**src/rtl/disp_pkg.sv**
```systemverilog
`default_nettype none
// ============================================================================
// Module      : disp_pkg
// Description : Shared constants and types for the seven-segment display
//               control block: MMIO register addresses, saturation limit,
//               double-dabble iteration count and the FSM state encoding.
// Revision    : 1.0 - initial release
// ============================================================================
package disp_pkg;

    // MMIO register select values on cpu_addr
    localparam logic [1:0] ADDR_VAL   = 2'd0;
    localparam logic [1:0] ADDR_BLINK = 2'd1;
    localparam logic [1:0] ADDR_MODE  = 2'd2;
    localparam logic [1:0] ADDR_RAW   = 2'd3;

    // Largest value that fits in four decimal digits
    localparam int MAX_VAL = 9999;

    // One double-dabble iteration per binary input bit
    localparam int ITER = 14;

    typedef enum logic [1:0] {
        IDLE  = 2'd0,
        SHIFT = 2'd1,
        DONE  = 2'd2
    } state_t;

endpackage : disp_pkg
`default_nettype wire

```
**src/rtl/disp_ctrl_bin2bcd_step.sv**
```systemverilog
`default_nettype none
// ============================================================================
// Module      : bin2bcd_step
// Description : One combinational double-dabble iteration. Every BCD nibble
//               that is 5 or more gets +3, then the {bcd,bin} pair is
//               shifted left by one bit.
// Ports       : i_bcd / i_bin   - current BCD accumulator and binary remainder
//               o_bcd / o_bin   - accumulator and remainder after the step
// Revision    : 1.0 - initial release
// ============================================================================
module bin2bcd_step #(
    parameter int BIN_W = 14
) (
    input  logic [15:0]      i_bcd,
    input  logic [BIN_W-1:0] i_bin,
    output logic [15:0]      o_bcd,
    output logic [BIN_W-1:0] o_bin
);

    logic [15:0] w_adj;

    // Pre-shift correction: a nibble >= 5 would become >= 10 after doubling,
    // so adding 3 first makes the shift carry into the next decimal digit.
    for (genvar i = 0; i < 4; i++) begin : g_nibble
        assign w_adj[4*i +: 4] = (i_bcd[4*i +: 4] >= 4'd5) ? (i_bcd[4*i +: 4] + 4'd3)
                                                           : i_bcd[4*i +: 4];
    end

    assign o_bcd = {w_adj[14:0], i_bin[BIN_W-1]};
    assign o_bin = {i_bin[BIN_W-2:0], 1'b0};

endmodule : bin2bcd_step
`default_nettype wire

```
**src/rtl/disp_ctrl.sv**
```systemverilog
`default_nettype none
// ============================================================================
// Module      : disp_ctrl
// Description : Control and sequencing for the 4-digit seven-segment display.
//               Owns the digit registers and blink mask, arbitrates between
//               the CPU MMIO store port and a debug value source, and converts
//               binary values to BCD with a 14-cycle double-dabble sequencer.
// Ports       : clock, reset_n           - clock, synchronous active-low reset
//               cpu_we/cpu_addr/cpu_wdata - MMIO store port
//               dbg_req/dbg_value/dbg_ack - debug value source handshake
//               busy                      - conversion in progress
//               mode                      - 0 CPU owns display, 1 debug owns
//               x1..x4, blink             - digits (units..thousands), blink
// Revision    : 1.0 - initial release
// ============================================================================
module disp_ctrl #(
    parameter int VAL_W   = 14,
    parameter int MAX_VAL = 9999
) (
    input  logic             clock,
    input  logic             reset_n,
    input  logic             cpu_we,
    input  logic [1:0]       cpu_addr,
    input  logic [31:0]      cpu_wdata,
    input  logic             dbg_req,
    input  logic [VAL_W-1:0] dbg_value,
    output logic             dbg_ack,
    output logic             busy,
    output logic             mode,
    output logic [3:0]       x1,
    output logic [3:0]       x2,
    output logic [3:0]       x3,
    output logic [3:0]       x4,
    output logic [3:0]       blink
);

    import disp_pkg::*;

    state_t           r_state;
    logic [15:0]      r_bcd;
    logic [VAL_W-1:0] r_bin;
    logic [3:0]       r_iter;
    logic [VAL_W-1:0] r_pend_val;
    logic             r_pend_vld;

    logic [15:0]      w_bcd_next;
    logic [VAL_W-1:0] w_bin_next;
    logic [VAL_W-1:0] w_cpu_sat;
    logic [VAL_W-1:0] w_dbg_sat;

    // Saturation compares the full 32-bit word, so a large value whose low
    // bits happen to be small still clamps to the limit.
    assign w_cpu_sat = (cpu_wdata > 32'(MAX_VAL)) ? VAL_W'(MAX_VAL) : cpu_wdata[VAL_W-1:0];
    assign w_dbg_sat = (dbg_value > VAL_W'(MAX_VAL)) ? VAL_W'(MAX_VAL) : dbg_value;

    // Acknowledge in the same cycle the debug value is sampled.
    assign dbg_ack = (r_state == IDLE) && mode && dbg_req;
    assign busy    = (r_state != IDLE);

    bin2bcd_step #(
        .BIN_W (VAL_W)
    ) u_step (
        .i_bcd (r_bcd),
        .i_bin (r_bin),
        .o_bcd (w_bcd_next),
        .o_bin (w_bin_next)
    );

    always_ff @(posedge clock) begin
        if (!reset_n) begin
            r_state    <= IDLE;
            r_bcd      <= '0;
            r_bin      <= '0;
            r_iter     <= '0;
            r_pend_val <= '0;
            r_pend_vld <= 1'b0;
            mode       <= 1'b0;
            blink      <= '0;
            x1         <= '0;
            x2         <= '0;
            x3         <= '0;
            x4         <= '0;
        end else begin
            // Sequencer. The pending slot is cleared when consumed; a new
            // value write later in this block re-arms it (latest wins).
            case (r_state)
                IDLE: begin
                    if (!mode && r_pend_vld) begin
                        r_bin      <= r_pend_val;
                        r_bcd      <= '0;
                        r_iter     <= '0;
                        r_pend_vld <= 1'b0;
                        r_state    <= SHIFT;
                    end else if (mode && dbg_req) begin
                        r_bin   <= w_dbg_sat;
                        r_bcd   <= '0;
                        r_iter  <= '0;
                        r_state <= SHIFT;
                    end
                end
                SHIFT: begin
                    r_bcd  <= w_bcd_next;
                    r_bin  <= w_bin_next;
                    r_iter <= r_iter + 4'd1;
                    if (r_iter == 4'(ITER - 1)) begin
                        r_state <= DONE;
                    end
                end
                default: begin
                    r_state <= IDLE;
                end
            endcase

            // MMIO register writes
            if (cpu_we) begin
                case (cpu_addr)
                    ADDR_VAL: begin
                        if (!mode) begin
                            r_pend_val <= w_cpu_sat;
                            r_pend_vld <= 1'b1;
                        end
                    end
                    ADDR_BLINK: begin
                        blink <= cpu_wdata[3:0];
                    end
                    ADDR_MODE: begin
                        mode <= cpu_wdata[0];
                        // Handing the display to debug drops any queued value.
                        if (cpu_wdata[0]) begin
                            r_pend_vld <= 1'b0;
                        end
                    end
                    default: begin
                        if (!mode) begin
                            x1 <= cpu_wdata[3:0];
                            x2 <= cpu_wdata[7:4];
                            x3 <= cpu_wdata[11:8];
                            x4 <= cpu_wdata[15:12];
                        end
                    end
                endcase
            end

            // Conversion result is assigned last so it wins over a raw write
            // landing in the same cycle.
            if (r_state == DONE) begin
                x1 <= r_bcd[3:0];
                x2 <= r_bcd[7:4];
                x3 <= r_bcd[11:8];
                x4 <= r_bcd[15:12];
            end
        end
    end

endmodule : disp_ctrl
`default_nettype wire

```
**config.mk**
```make
export PLATFORM = ihp-sg13g2
export DESIGN_NAME = disp_ctrl
export DESIGN_NICKNAME = d
export VERILOG_FILES = /design/src/rtl/disp_pkg.sv /design/src/rtl/disp_ctrl_bin2bcd_step.sv /design/src/rtl/disp_ctrl.sv
export SDC_FILE = /design/constraint.sdc
export NUM_CORES = 1
export LEC_CHECK = 0
export ABC_AREA = 0
export BUFFER_PORTS_ARGS = -buffer_cell sg13g2_buf_4
export CAP_MARGIN = 20
export CORE_UTILIZATION = 40
export CTS_CLUSTER_DIAMETER = 40
export CTS_CLUSTER_SIZE = 8
export DETAILED_ROUTE_END_ITERATION = 8
export PLACE_DENSITY_LB_ADDON = 0.3
export SETUP_SLACK_MARGIN = 0.5
export SYNTH_ARGS = -nofsm -noshare
export SYNTH_HDL_FRONTEND = slang
export SYNTH_SLANG_ARGS = --single-unit
```
**constraint.sdc**
```tcl
create_clock -name clock -period 1.4 [get_ports clock]
set_input_delay 0.21 -clock clock [delete_from_list [all_inputs] [get_ports clock]]
set_output_delay 0.21 -clock clock [all_outputs]
set_load 0.05 [all_outputs]
```
Yosys cells after proc, flatten, opt, wreduce, memory -nomap -nowiden
Index checks and enable logic that the tools add are counted.

Bitwise gates (word level): 1. Multiplexer cells: 41. Add/sub/neg operators: 5. Reductions and logical operators: 17. $lt $le $gt $ge: 6. Equality and inequality tests: 9.

Operators by type and width (number): 4-bit 2-to-1 mux (21); 14-bit 2-to-1 mux (4); 32-bit by 14-bit > comparator with 1-bit output, second input constant (1); 16-bit 2-to-1 mux (2); 16-bit one-hot mux with 2 select lines (1); 14-bit one-hot mux with 2 select lines (1); 4-bit by 3-bit greater-or-equal comparator with 1-bit output, second input constant (4); 14-bit > comparator, second input constant (1); 4-bit by 2-bit adder with 4-bit output, second input constant (3); 4-bit one-hot mux with 2 select lines (1); 2-bit AND reduction (4); 2-bit 2-to-1 mux (3); 3-bit AND reduction (2); 2-bit nonzero test (3); 1-bit 2-to-1 mux (5); 4-bit by 1-bit adder with 4-bit output, second input constant (1); 2-bit by 1-bit equality test with 1-bit output, second input constant (2); 2-bit equality test, second input constant (2); 4-bit equality test, second input constant (1); 1-bit logical AND (4); 2-bit logical NOT (2); 2-bit by 1-bit != test with 1-bit output, second input constant (2); 2-bit one-hot mux with 2 select lines (1); 3-bit by 2-bit adder with 3-bit output, second input constant (1); other kinds (7) (7).

Output and inout bits: 23. Input bits: 52. Register bits after elaboration: 72.

Longest topological paths before layout
Gate-level depths: netlist of run 1.

Word-level depth: 7. Mapped depth: 8. Depth with buffers taken out: 4.

By module
From an unflattened synthesis of run 1, not the netlist that was laid out.

Cells, all modules: 477. Area total of the unflattened synthesis: 7567.0 um^2.

By module, submodules not included: disp_ctrl (area an instance 6993.7 um^2, sequential area each 3527.2 um^2, cells each 414, times used 1); bin2bcd_step (area an instance 573.4 um^2, sequential area each 0.0 um^2, cells each 63, times used 1).

Worst setup path after synthesis of run 1
Ideal clock, no wire load.

Kind: reg-to-reg. Start: reg mode. End: reg r_bcd[14]. Buffers on the path: 4. Arrival time: 1.156 ns. Cell stages (with the launch flop): 9. Period minus slack after synthesis: 1.283 ns. Data required time: 1.272 ns. Setup slack: 0.117 ns. Cell sequence: dfrbpq_1 buf_16 mux2_2 o21ai_1 buf_4 buf_16 buf_8 nand3_1 o21ai_1.

Word-level cells in the longest chain between the ends: 4.

Ends and longest elaborated chain: start, declared (RTL line disp_ctrl.sv:29) `output logic mode,`; start signal, assigned (RTL line disp_ctrl.sv:127) `mode <= cpu_wdata[0];`; 1-bit logical NOT; 1-bit logical AND (RTL line disp_ctrl.sv:88) `if (!mode && r_pend_vld) begin`; 16-bit 2-to-1 mux / 3-bit by 1-bit != test with 1-bit output (equally long branches); 16-bit one-hot mux with 2 select lines / 2-bit AND reduction (equally long branches); end signal, assigned (RTL line disp_ctrl.sv:102) `r_bcd <= w_bcd_next;`; end, declared (RTL line disp_ctrl.sv:40) `logic [15:0] r_bcd;`.

Parallel ways exist; a longest one is shown, timed or not. A chain may end at the register's enable or synchronous reset.

Final worst setup path of run 1
Start: reg r_state[0]. End: reg x3[3].

Word-level cells in the longest chain between the ends: 3.

Ends and longest elaborated chain: start, declared (RTL line disp_ctrl.sv:39) `state_t r_state;`; start signal, assigned (RTL line disp_ctrl.sv:71) `r_state <= IDLE;`; start signal, assigned (RTL line disp_ctrl.sv:93) `r_state <= SHIFT;`; start signal, assigned (RTL line disp_ctrl.sv:98) `r_state <= SHIFT;`; 2-bit equality test (*) (RTL line disp_ctrl.sv:146) `if (r_state == DONE) begin`; 2-bit by 1-bit != test with 1-bit output (no source line) / 2-bit nonzero test (equally long branches); 3-bit AND reduction (no source line); end signal, assigned (RTL line disp_ctrl.sv:137) `x3 <= cpu_wdata[11:8];`; end signal, assigned (RTL line disp_ctrl.sv:149) `x3 <= r_bcd[11:8];`; end, declared (RTL line disp_ctrl.sv:32) `output logic [3:0] x3,`.

Every way passes the cells marked *; elsewhere a longest branch is shown, timed or not.

==> run_results.csv, run 1 <==
group,metric,value,unit
run_status,status,"finished with violations",
run_status,violations,"max-fanout violations",
placed_design,pre_cts_ws,0.1132,ns
clock_network,hold_buffers,0,
clock_network,htreeDepth,4,
clock_network,clk_pin_slew,0.03,ns
timing,skew,0.002876,ns
die,fp-row-count,36,
flow_run,max_cap_viol_count,0,
global_routing,grt_pass1_vias,3992,
placed_design,place.detailed.hpwl,12.70,mm
yosys,yosys-top-cells-area,"dfrbpq_1 (46%), o21ai_1 (6.3%), mux2_1 (5.0%)",
die,die_x,173.4,um
setup_path,cpPeakStageDelay,0.19,ns
final_layout,final_nets,724,
placed_design,portBuffers,74,
drt,wl_metal4,773,um
yosys,ys.flop_type,"dfrbpq_1",
clock_network,clockBufferDepth,2,
global_routing,overflow,0,
clock_network,cts_root_buf,"buf_4",
die,die_y,173.4,um
power_and_ir_drop,p_leak,583.9,nW
drt,drt_first_pass_iters,4,
timing,hold_viol_final,0,
setup_path,slowest_stage,"dfrbpq_2",
timing,grt_setup_unrepaired,"true",
global_routing,grt_pass1_wl,27.25,mm
drt,totalWireLength,17.47,mm
power_and_ir_drop,power,5.024,mW
yosys,yosys.cell_count.top_type,"dfrbpq_1",
yosys,syn_area_per_cell,16.15,um2
setup_path,cp.required,1.60,ns
timing,max_freq,0.8420,GHz
timing,tightest_slew,0.2686,ns
placed_design,place_congestion,0.5415,
drt,antenna_left,0,
final_layout,postLayoutCoreUtil,58.42,%
die,start_util,40.84,%
power_and_ir_drop,power_density,458.7,nW/um2
final_layout,area_growth,43.03,%
drt,num_vias,3953,
drt,drt_iter0_drc,267,
timing,setup_tns,0,ns
timing,whs,0.06094,ns
clock_network,cts_tree,"done",
timing,setup_viol,0,
timing,drv_fanout,1,
setup_path,critPathLaunchType,"register",
setup_path,r2r_slack,0.21,ns
drt,wl_metal3,7.013,mm
yosys,ys_seq_area_share,46.07,%
yosys,ys_types,34,
yosys,syn_area,7657,um2
power_and_ir_drop,max-vdd-ir-drop,7065,uV
clock_network,numCtsBuffers,17,
setup_path,cp_data_arrival_time,1.39,ns
global_routing,grt_max_degree,17,
yosys,synth_top_area_share,46.07,%
yosys,ys_ff_latch,72,
yosys,synthTopCellsByCount,"dfrbpq_1 (72), o21ai_1 (53), nor2_1 (40)",
yosys,yosysWarnings,1,
final_layout,nFillCells,970,
drt,drc_errors,0,
setup_path,cp_cell_sequence,"buf_1 > buf_2 > nand2b_2 > buf_2 > buf_8 > buf_8 > buf_16 > mux2_1 > nor2b_2 > nor3_2",
clock_network,cts.sinks,72,
timing,slew_violations,0,
die,ioPinCount,75,
drt,routed_via_density,5.830,
die,coreArea,18750,um2
timing,slew_headroom,89.29,%
timing,finalCritPeriodShare,84.83,%
clock_network,clk_latency,0.34,ns
final_layout,final-seq-area,3556,um2
timing,setup_ws,0.2123,ns
worst_hold_path,min_path_type,"in -> reg",
drt,wl_metal2,9.687,mm
final_layout,drive_gt1_share,32.74,%
setup_path,path_max_fanout,5,
global_routing,antenna_found_initial,0,
die,tapCellCount,0,
timing,layout_min_cycle_time,1.188,ns
drt,wl_per_cell,25.77,um
die,die_area,30050,um2
setup_path,crit_type,"reg -> reg",
yosys,yosysTopAreaCell,"dfrbpq_1",
final_layout,antenna_cells,0,
setup_path,end_kind,"register",
global_routing,grt_use_total,7.906,%
final_layout,multi_input_area,3656,um2
yosys,syn_inst,474,
worst max-delay path, delay by kind of cell (launching register included):
family / cells / cell delay (ns)
mux: 1 / 0.15
buf+inv: 6 / 0.46
flops: 1 / 0.19
simple gates: 3 / 0.24
repair_timing:
| action | CTS | global route |
|---|---|---|
| resized for setup | 105 | 65 |
| endpoints found under the setup margin | 73 | 90 |
| pin swaps | 18 | 23 |
| setup buffers | 22 | 11 |
final cells by class:
class                           instances  area share, %
Inverter                               21          1.060
Clock buffer                           17          3.579
Sequential cell                        72          32.47
Clock inverter                          8         0.3976
Multi-Input combinational cell        332          33.38
Timing Repair Buffer                  156          24.34
Tie cell                               72          4.771
final timing paths:
check / to / startpoint / depth (start not counted)
worst max-delay path: x3[3]$_SDFFE_PN0P_ / r_state[0]$_SDFFE_PN0P_ / 10
worst min-delay path: r_pend_val[4]$_SDFFE_PN0P_ / cpu_wdata[4] / 3
worst max register to register: x3[3]$_SDFFE_PN0P_ / r_state[0]$_SDFFE_PN0P_ / 10
worst min register to register: r_bin[4]$_SDFFE_PN0P_ / r_bin[4]$_SDFFE_PN0P_ / 2
per-layer routing:
layer   global-route usage, %  part of all wire (%)  up-vias
Metal3                  11.57                    40      138
Metal1                      -                     -     2040
Metal2                  21.20                    55     1775
Metal5                      0                     0        -
Metal4                      0                   4.4        0
metrics by stage:
stage / std cells / area, um2
after global routing: 678 / 10950
after detailed placement: 620 / 9021
after floorplan: 545 / 8330
after CTS: 667 / 10470
after global placement: 620 / 9021
final: 678 / 10950
report_power, final:
group,switching [mW],total [mW],internal [mW]
Clock,0.592,1.47,0.878
Combinational,0.300,0.646,0.346
Sequential,0.0327,2.91,2.87
kinds of logic after synthesis:
kind of cell              count (synthesis)  share of synthesized area (%)
and+or+nand+nor                         198                          23.72
buffers and inverters                    69                          10.31
xor gates and xnor gates                  3                         0.5688
other                                     1                        0.09479
DFF                                      72                          46.07
AOI/OAI and AO/OA                       109                          14.00
muxes                                    22                          5.237
sequential cells by signal (all words and copies together) (netlist names):
signal / flops
blink: 4
r_pend_vld: 1
x3: 4
x2: 4
x1: 4
x4: 4
r_state: 2
r_bcd: 16
mode: 1
r_pend_val: 14
r_iter: 4
r_bin: 14
layout by cell type (no fill, tap or decap), types with 10 or more instances in the layout:
master,n
tiehi,72
buf_8,63
buf_4,57
dfrbpq_1,56
o21ai_1,53
nand3_1,38
buf_1,35
nor2_1,33
inv_1,28
nor3_2,21
mux2_1,21
a21oi_1,18
nor2b_2,17
dfrbpq_2,16
a22oi_1,15
nand2b_1,15
a21oi_2,11
or2_1,10
(Power assumes the default switching activity.)
==> run 2, diff against run 1 <==
--- a/config.mk
+++ b/config.mk
@@ -5,7 +5,7 @@
 export SDC_FILE = /design/constraint.sdc
 export NUM_CORES = 1
 export LEC_CHECK = 0
-export ABC_AREA = 0
+export ABC_AREA = 1
 export BUFFER_PORTS_ARGS = -buffer_cell sg13g2_buf_4
 export CAP_MARGIN = 20
 export CORE_UTILIZATION = 40
==> constraint.sdc (replaced) <==
create_clock -name clock -period 1.1 [get_ports clock]
set_input_delay 0.165 -clock clock [delete_from_list [all_inputs] [get_ports clock]]
set_output_delay 0.165 -clock clock [all_outputs]
set_load 0.05 [all_outputs]
==> run 2 against run 1 <==
The run still ends with max-fanout violations unresolved. Final area rose by 1.8%. Combinational power rose to 3.2 times the previous value. Clock skew rose by 0.0013 ns. First-iteration DRC count fell by 9.0%. Sequential cell count did not move. Area after synthesis fell by 5.1%. Via count rose by 3.7%. Hold slack got worse by 0.024 ns. Largest cell class is now sequential cells.
==> run_results.csv, run 2 <==
group,metric,value,unit
yosys,yosysTopAreaCell,"dfrbpq_1",
clock_network,numCtsBuffers,17,
yosys,ys_types,27,
global_routing,overflow,0,
timing,tightest_slew,0.2755,ns
clock_network,cts_root_buf,"buf_4",
yosys,yosysWarnings,1,
die,start_util,40.86,%
drt,antenna_left,0,
yosys,synthTopCellsByCount,"a21oi_1 (89), dfrbpq_1 (72), nand2_1 (72)",
worst_hold_path,min_from,"cpu_wdata[5]",
die,coreArea,17780,um2
global_routing,grt_use_total,8.008,%
final_layout,area_growth,53.40,%
global_routing,grt_pass1_vias,3950,
timing,max_freq,0.9399,GHz
die,tapCellCount,0,
power_and_ir_drop,p_leak,519.1,nW
placed_design,placed_cells,668,
setup_path,cp_common_cell,"nand2_2",
final_layout,final_nets,787,
clock_network,htreeDepth,4,
drt,drt_first_pass_iters,4,
global_routing,use_metal3,11.62,%
clock_network,clockBufferDepth,2,
yosys,ys_seq_area_share,48.55,%
setup_path,slowest_stage,"dfrbpq_2",
clock_network,clk_pin_slew,0.03,ns
drt,wl_per_cell,23.36,um
yosys,synth_top_area_share,48.55,%
timing,setup_viol,0,
die,die_area,28820,um2
setup_path,r2r_slack,0.04,ns
setup_path,end_kind,"register",
die,ioPinCount,75,
flow_run,max_cap_viol_count,0,
setup_path,cpPeakStageDelay,0.22,ns
global_routing,grt_pass1_wl,26.04,mm
power_and_ir_drop,power_density,709.1,nW/um2
setup_path,critPathLaunchType,"register",
final_layout,drive_gt1_share,38.60,%
final_layout,top_register,"r_bcd",
setup_path,cp_data_arrival_time,1.28,ns
global_routing,grt_max_degree,17,
placed_design,place_congestion,0.6098,
timing,hold_viol_final,0,
yosys,syn_area,7265,um2
run_status,status,"finished with violations",
global_routing,metal2_usage,21.45,%
power_and_ir_drop,power,7.902,mW
final_layout,final_cell_mix,"tiehi (72), buf_8 (59), buf_4 (58)",
yosys,ys_ff_latch,72,
drt,num_vias,4099,
placed_design,portBuffers,74,
final_layout,top_regs,"r_bcd (16), r_bin (14), r_pend_val (14)",
die,die_y,169.8,um
yosys,syn_area_per_cell,14.56,um2
yosys,ys.flop_type,"dfrbpq_1",
drt,drt_iter0_drc,243,
timing,slew_headroom,89.01,%
final_layout,postLayoutCoreUtil,62.67,%
yosys,syn_inst,499,
timing,slew_violations,0,
drt,drc_errors,0,
setup_path,path_max_fanout,4,
setup_path,crit_type,"reg -> reg",
final_layout,largest_reg_flops,16,
setup_path,cp.required,1.31,ns
die,fp-row-count,35,
global_routing,grtUsagemetal4,0.06328,%
worst_hold_path,whs_endpoint,"r_pend_val[5]$_SDFFE_PN0P_",
final_layout,postLayoutCellArea,11140,um2
setup_path,rr_startpoint,"mode$_SDFFE_PN0P_",
drt,routed_via_density,5.532,
placed_design,placedInstanceArea,9092,um2
global_routing,top_usage_layer,"Metal2",
setup_path,worst-r2r-cell-count,9,
timing,drv_fanout,1,
timing,finalCritPeriodShare,96.72,%
setup_path,cp_cell_sequence,"inv_4 > nand2_2 > nand3_1 > nand2_2 > buf_2 > nor3_2 > nand2_2 > o21ai_1 > a21oi_1",
clock_network,clk_latency,0.33,ns
run_status,violations,"max-fanout violations",
die,die_x,169.8,um
final_layout,layout_commonest_cell,"tiehi",
yosys,yosys-top-cells-area,"dfrbpq_1 (49%), a21oi_1 (11%), nand2_1 (7.2%)",
drt,totalWireLength,17.31,mm
power_and_ir_drop,max-vdd-ir-drop,12620,uV
yosys,yosys.cell_count.top_type,"a21oi_1",
final_layout,antenna_cells,0,
clock_network,cts.sinks,72,
timing,grt_setup_unrepaired,"true",
worst_hold_path,min_path_type,"in -> reg",
setup_path,r2r-end,"r_iter[3]$_SDFFE_PN0P_",
timing,layout_min_cycle_time,1.064,ns
placed_design,place.detailed.hpwl,12.68,mm
global_routing,antenna_found_initial,0,
final_layout,fin_cells,741,
worst_hold_path,hold_depth,3,
clock_network,cts_tree,"done",
timing,skew,0.004182,ns
run 2: cell types whose count changed in the layout (fill, tap and decap cells not counted), sizes merged, moves of 8 or more:
cell / change
nor3: -16
nand2: +67
a21oi: +60
mux2: -22
or2: -11
nor2b: -19
buf: +17
inv: +24
a22oi: -8
nor2: +18
nand3: -9
run 2: what timing repair did:
action / 4_1_cts / 5_1_grt
setup buffers: 37 / 11
cloned: 0 / 0
gates resized for setup: 117 / 86
pin swaps: 21 / 39
hold buffers: 0 / 0
endpoints found under the setup margin: 90 / 90
run 2: metal layers:
layer	vias to the layer above	share of wire (%)	wire, um
Metal5	-	0	0
Metal4	0	4.5	777
Metal3	130	40	6941
Metal2	1841	55	9587
Metal1	2128	-	-
run 2: report_power, final:
group          internal (mW)  switching [mW]
registers               3.87          0.0964
logic                   1.07            1.01
clock network           1.12           0.734
total                   6.06            1.84
run 2: how the worst max path moves through the flow:
stage | from | cells past startpoint | endpoint
after floorplan | mode$_SDFFE_PN0P_ | 9 | r_iter[3]$_SDFFE_PN0P_
after global placement | cpu_wdata[22] | 7 | r_pend_val[6]$_SDFFE_PN0P_
after detailed placement | dbg_value[9] | 12 | r_bin[1]$_SDFFE_PN0P_
after CTS | r_state[0]$_SDFFE_PN0P_ | 5 | dbg_ack
after global routing | mode$_SDFFE_PN0P_ | 9 | r_iter[3]$_SDFFE_PN0P_
final | mode$_SDFFE_PN0P_ | 9 | r_iter[3]$_SDFFE_PN0P_
run 2: critical path: cells and delay by family (launching register included):
family	cells	cell delay, ns
and+or+nand+nor	5	0.44
AOI/OAI and AO/OA	2	0.14
DFF	1	0.22
buffers and inverters	2	0.15
run 2: cell type report:
cell class              instances  area [um2]
fillers                       872        6637
clock buffers                  17       391.9
inverters                      45       321.1
repair buffers                173        2785
clock inverters                 8       43.55
multi-input cells             354        3511
flip-flops and latches         72        3569
tie cells                      72       522.5
run 2: per-stage QoR:
step / hold slack [ns] / setup TNS [ns] / worst slack (ns)
global route: 0.01345 / -0.1855 / -0.02303
finish: 0.03708 / 0 / 0.03609
global placement: 0.2807 / 0 / 0.06100
CTS: 0.02116 / 0 / 0.06837
floorplan: 0.2712 / 0 / 0.1143
detailed placement: 0.2867 / 0 / 0.03897
run 2: logic make-up (layout without fill, tap and decap cells):
logic type | count (synthesis) | count (layout) | share of synthesized area (%)
xor gates and xnor gates | 4 | 4 | 0.7992
DFF | 72 | 72 | 48.55
buffers and inverters | 72 | 243 | 8.542
and+or+nand+nor | 197 | 197 | 22.73
other | 1 | 72 | 0.09990
AOI/OAI and AO/OA | 153 | 153 | 19.28
==> run 3, diff against run 2 <==
--- a/config.mk
+++ b/config.mk
@@ -6,9 +6,10 @@
 export NUM_CORES = 1
 export LEC_CHECK = 0
 export ABC_AREA = 1
-export BUFFER_PORTS_ARGS = -buffer_cell sg13g2_buf_4
+export BUFFER_PORTS_ARGS = -buffer_cell sg13g2_buf_2
 export CAP_MARGIN = 20
-export CORE_UTILIZATION = 40
+export CORE_UTILIZATION = 50
+export CTS_BUF_LIST = sg13g2_buf_16
 export CTS_CLUSTER_DIAMETER = 40
 export CTS_CLUSTER_SIZE = 8
 export DETAILED_ROUTE_END_ITERATION = 8
==> run 3 against run 2 <==
The flow still finishes with violations (max-fanout violations). Final cell count decreased by 0.67%. Clock power increased by 71%. Register-to-register slack about the same. First-iteration DRC count increased by 24%. Sequential share of layout area increased by 0.62 points. Sequential cell count unchanged. Fmax increased by 1.4%. Clock skew increased by 0.00083 ns. Critical path depth decreased by 1. Combinational power decreased by 9.6%. Critical path type unchanged.
==> run_results.csv, run 3 (same netlist as run 2, synthesis figures left out) <==
group,metric,value,unit
timing,whs,0.1620,ns
power_and_ir_drop,p_switching,2.009,mW
worst_hold_path,min_path_type,"in -> reg",
power_and_ir_drop,power_density,826.4,nW/um2
die,die_area,24190,um2
placed_design,placedInstanceArea,8651,um2
global_routing,grt_pass1_wl,28.30,mm
clock_network,clk_latency,0.21,ns
global_routing,grt_use_total,10.53,%
clock_network,htreeDepth,4,
setup_path,path_max_fanout,7,
timing,drv_fanout,1,
final_layout,top_register,"r_bcd",
final_layout,top_regs,"r_bcd (16), r_bin (14), r_pend_val (14)",
global_routing,grt_max_degree,17,
power_and_ir_drop,seq_power_share,44.1,%
final_layout,area_growth,50.50,%
global_routing,antenna_found_initial,0,
timing,layout_min_cycle_time,1.050,ns
timing,slew_violations,0,
placed_design,place_congestion,0.5389,
flow_run,max_cap_viol_count,0,
final_layout,layout_commonest_cell,"tiehi",
power_and_ir_drop,comb_power_share,20.9,%
power_and_ir_drop,max-vdd-ir-drop,20780,uV
global_routing,grt_pass1_vias,4122,
die,die_y,155.5,um
drt,totalWireLength,19.04,mm
drt,drt_iter0_drc,302,
die,start_util,51.66,%
placed_design,portBuffers,74,
drt,drc_errors,0,
die,tapCellCount,0,
die,ioPinCount,75,
drt,drt_first_pass_iters,5,
clock_network,clk_pin_slew,0.02,ns
setup_path,crit_cells,8,
timing,grt_setup_unrepaired,"true",
worst_hold_path,hold_depth,3,
setup_path,cpPeakStageDelay,0.22,ns
clock_network,cts_tree,"done",
setup_path,crit_type,"reg -> reg",
setup_path,critPathLaunchType,"register",
timing,max_freq,0.9527,GHz
setup_path,slowest_stage,"dfrbpq_2",
final_layout,antenna_cells,0,
final_layout,final_nets,782,
final_layout,drive_gt1_share,33.70,%
clock_network,cts.sinks,72,
drt,wl_per_cell,25.87,um
setup_path,cpLargestDelayFamily,"simple AND/OR/NAND/NOR gates",
die,die_x,155.5,um
global_routing,overflow,0,
die,fp-row-count,31,
timing,finalCritPeriodShare,95.43,%
final_layout,largest_reg_flops,16,
setup_path,cp_cell_sequence,"nand2_2 > nand3_1 > nand2_2 > buf_8 > buf_8 > a21oi_2 > nand2_2 > a21oi_2",
power_and_ir_drop,p_leak,309.1,nW
setup_path,crit_buf_inv,2,
timing,hold_viol_final,0,
setup_path,cp.required,1.19,ns
power_and_ir_drop,swShare,22.23,%
timing,slew_headroom,89.92,%
clock_network,numCtsBuffers,17,
placed_design,place.detailed.hpwl,12.73,mm
setup_path,cp_common_cell,"nand2_2",
die,coreArea,14060,um2
final_layout,postLayoutCellArea,10930,um2
timing,tightest_slew,0.2527,ns
drt,num_vias,4368,
drt,antenna_left,0,
clock_network,cts_root_buf,"buf_16",
run_status,status,"finished with violations",
power_and_ir_drop,p_clk_share,35.0,%
setup_path,worst-r2r-cell-count,8,
setup_path,cp_data_arrival_time,1.14,ns
drt,routed_via_density,5.935,
final_layout,final_cell_mix,"tiehi (72), buf_2 (67), nand2_1 (58)",
timing,setup_viol,0,
setup_path,end_kind,"register",
power_and_ir_drop,p_int,7.026,mW
setup_path,r2r_slack,0.05,ns
clock_network,clockBufferDepth,2,
run_status,violations,"max-fanout violations",
timing,skew,0.005010,ns
run 3: stage by stage:
step           instances  worst slack, ns  power [mW]  setup TNS, ns  utilization [%]
6_report             736          0.05032       9.035              0            77.75
5_1_grt              736         -0.01040       9.308       -0.01369            77.75
4_1_cts              719          0.09181       8.684              0            74.71
3_5_place_dp         666          0.03520       5.161              0            61.52
3_3_place_gp         666          0.04161       5.124              0            61.52
2_1_floorplan        570           0.1143       4.885              0                -
run 3: metal layers:
metal / vias to the layer above / GRT usage, % / wire length, um
Metal1: 2116 / - / -
Metal2: 1992 / 29.08 / 10200
Metal3: 258 / 13.88 / 7103
Metal4: 2 / 1.116 / 1733
Metal5: - / 0 / 4
run 3: final timing paths:
kind	end	from
min reg2reg	blink[3]$_SDFFE_PN0P_	blink[3]$_SDFFE_PN0P_
max reg2reg	r_bin[10]$_SDFFE_PN0P_	mode$_SDFFE_PN0P_
max	r_bin[10]$_SDFFE_PN0P_	mode$_SDFFE_PN0P_
min	r_state[1]$_SDFFE_PN0P_	reset_n
run 3: cell type report:
| cell class | instances | area [um2] |
|---|---|---|
| multi-input combinational | 354 | 3387 |
| clock inverter | 8 | 43.55 |
| inverter | 45 | 321.1 |
| tie | 72 | 522.5 |
| sequential | 72 | 3569 |
| fill | 528 | 3128 |
| clock buffer | 17 | 771.1 |
| timing repair buffer | 168 | 2319 |
run 3: worst reg2reg max path: stages (launching register included):
cell      delay (ns)
dfrbpq_2        0.22
nand2_2         0.08
nand3_1         0.08
nand2_2         0.13
buf_8           0.14
buf_8           0.08
a21oi_2         0.06
nand2_2         0.06
a21oi_2         0.08
run 3: power groups by stage:
stage	registers, mW	clock network, mW	logic (mW)
2_1_floorplan	4.03	0	0.852
3_3_place_gp	3.98	0	1.14
3_5_place_dp	3.99	0	1.17
4_1_cts	3.99	3.17	1.52
5_1_grt	4.00	3.29	2.02
6_report	3.98	3.16	1.89
run 3: repair_timing:
action                                  in CTS  in global routing
endpoints found under the setup margin      94                 95
pin swaps                                   24                 28
setup buffers                               28                 17
gates resized for setup                    141                 43
hold buffers                                 0                  0
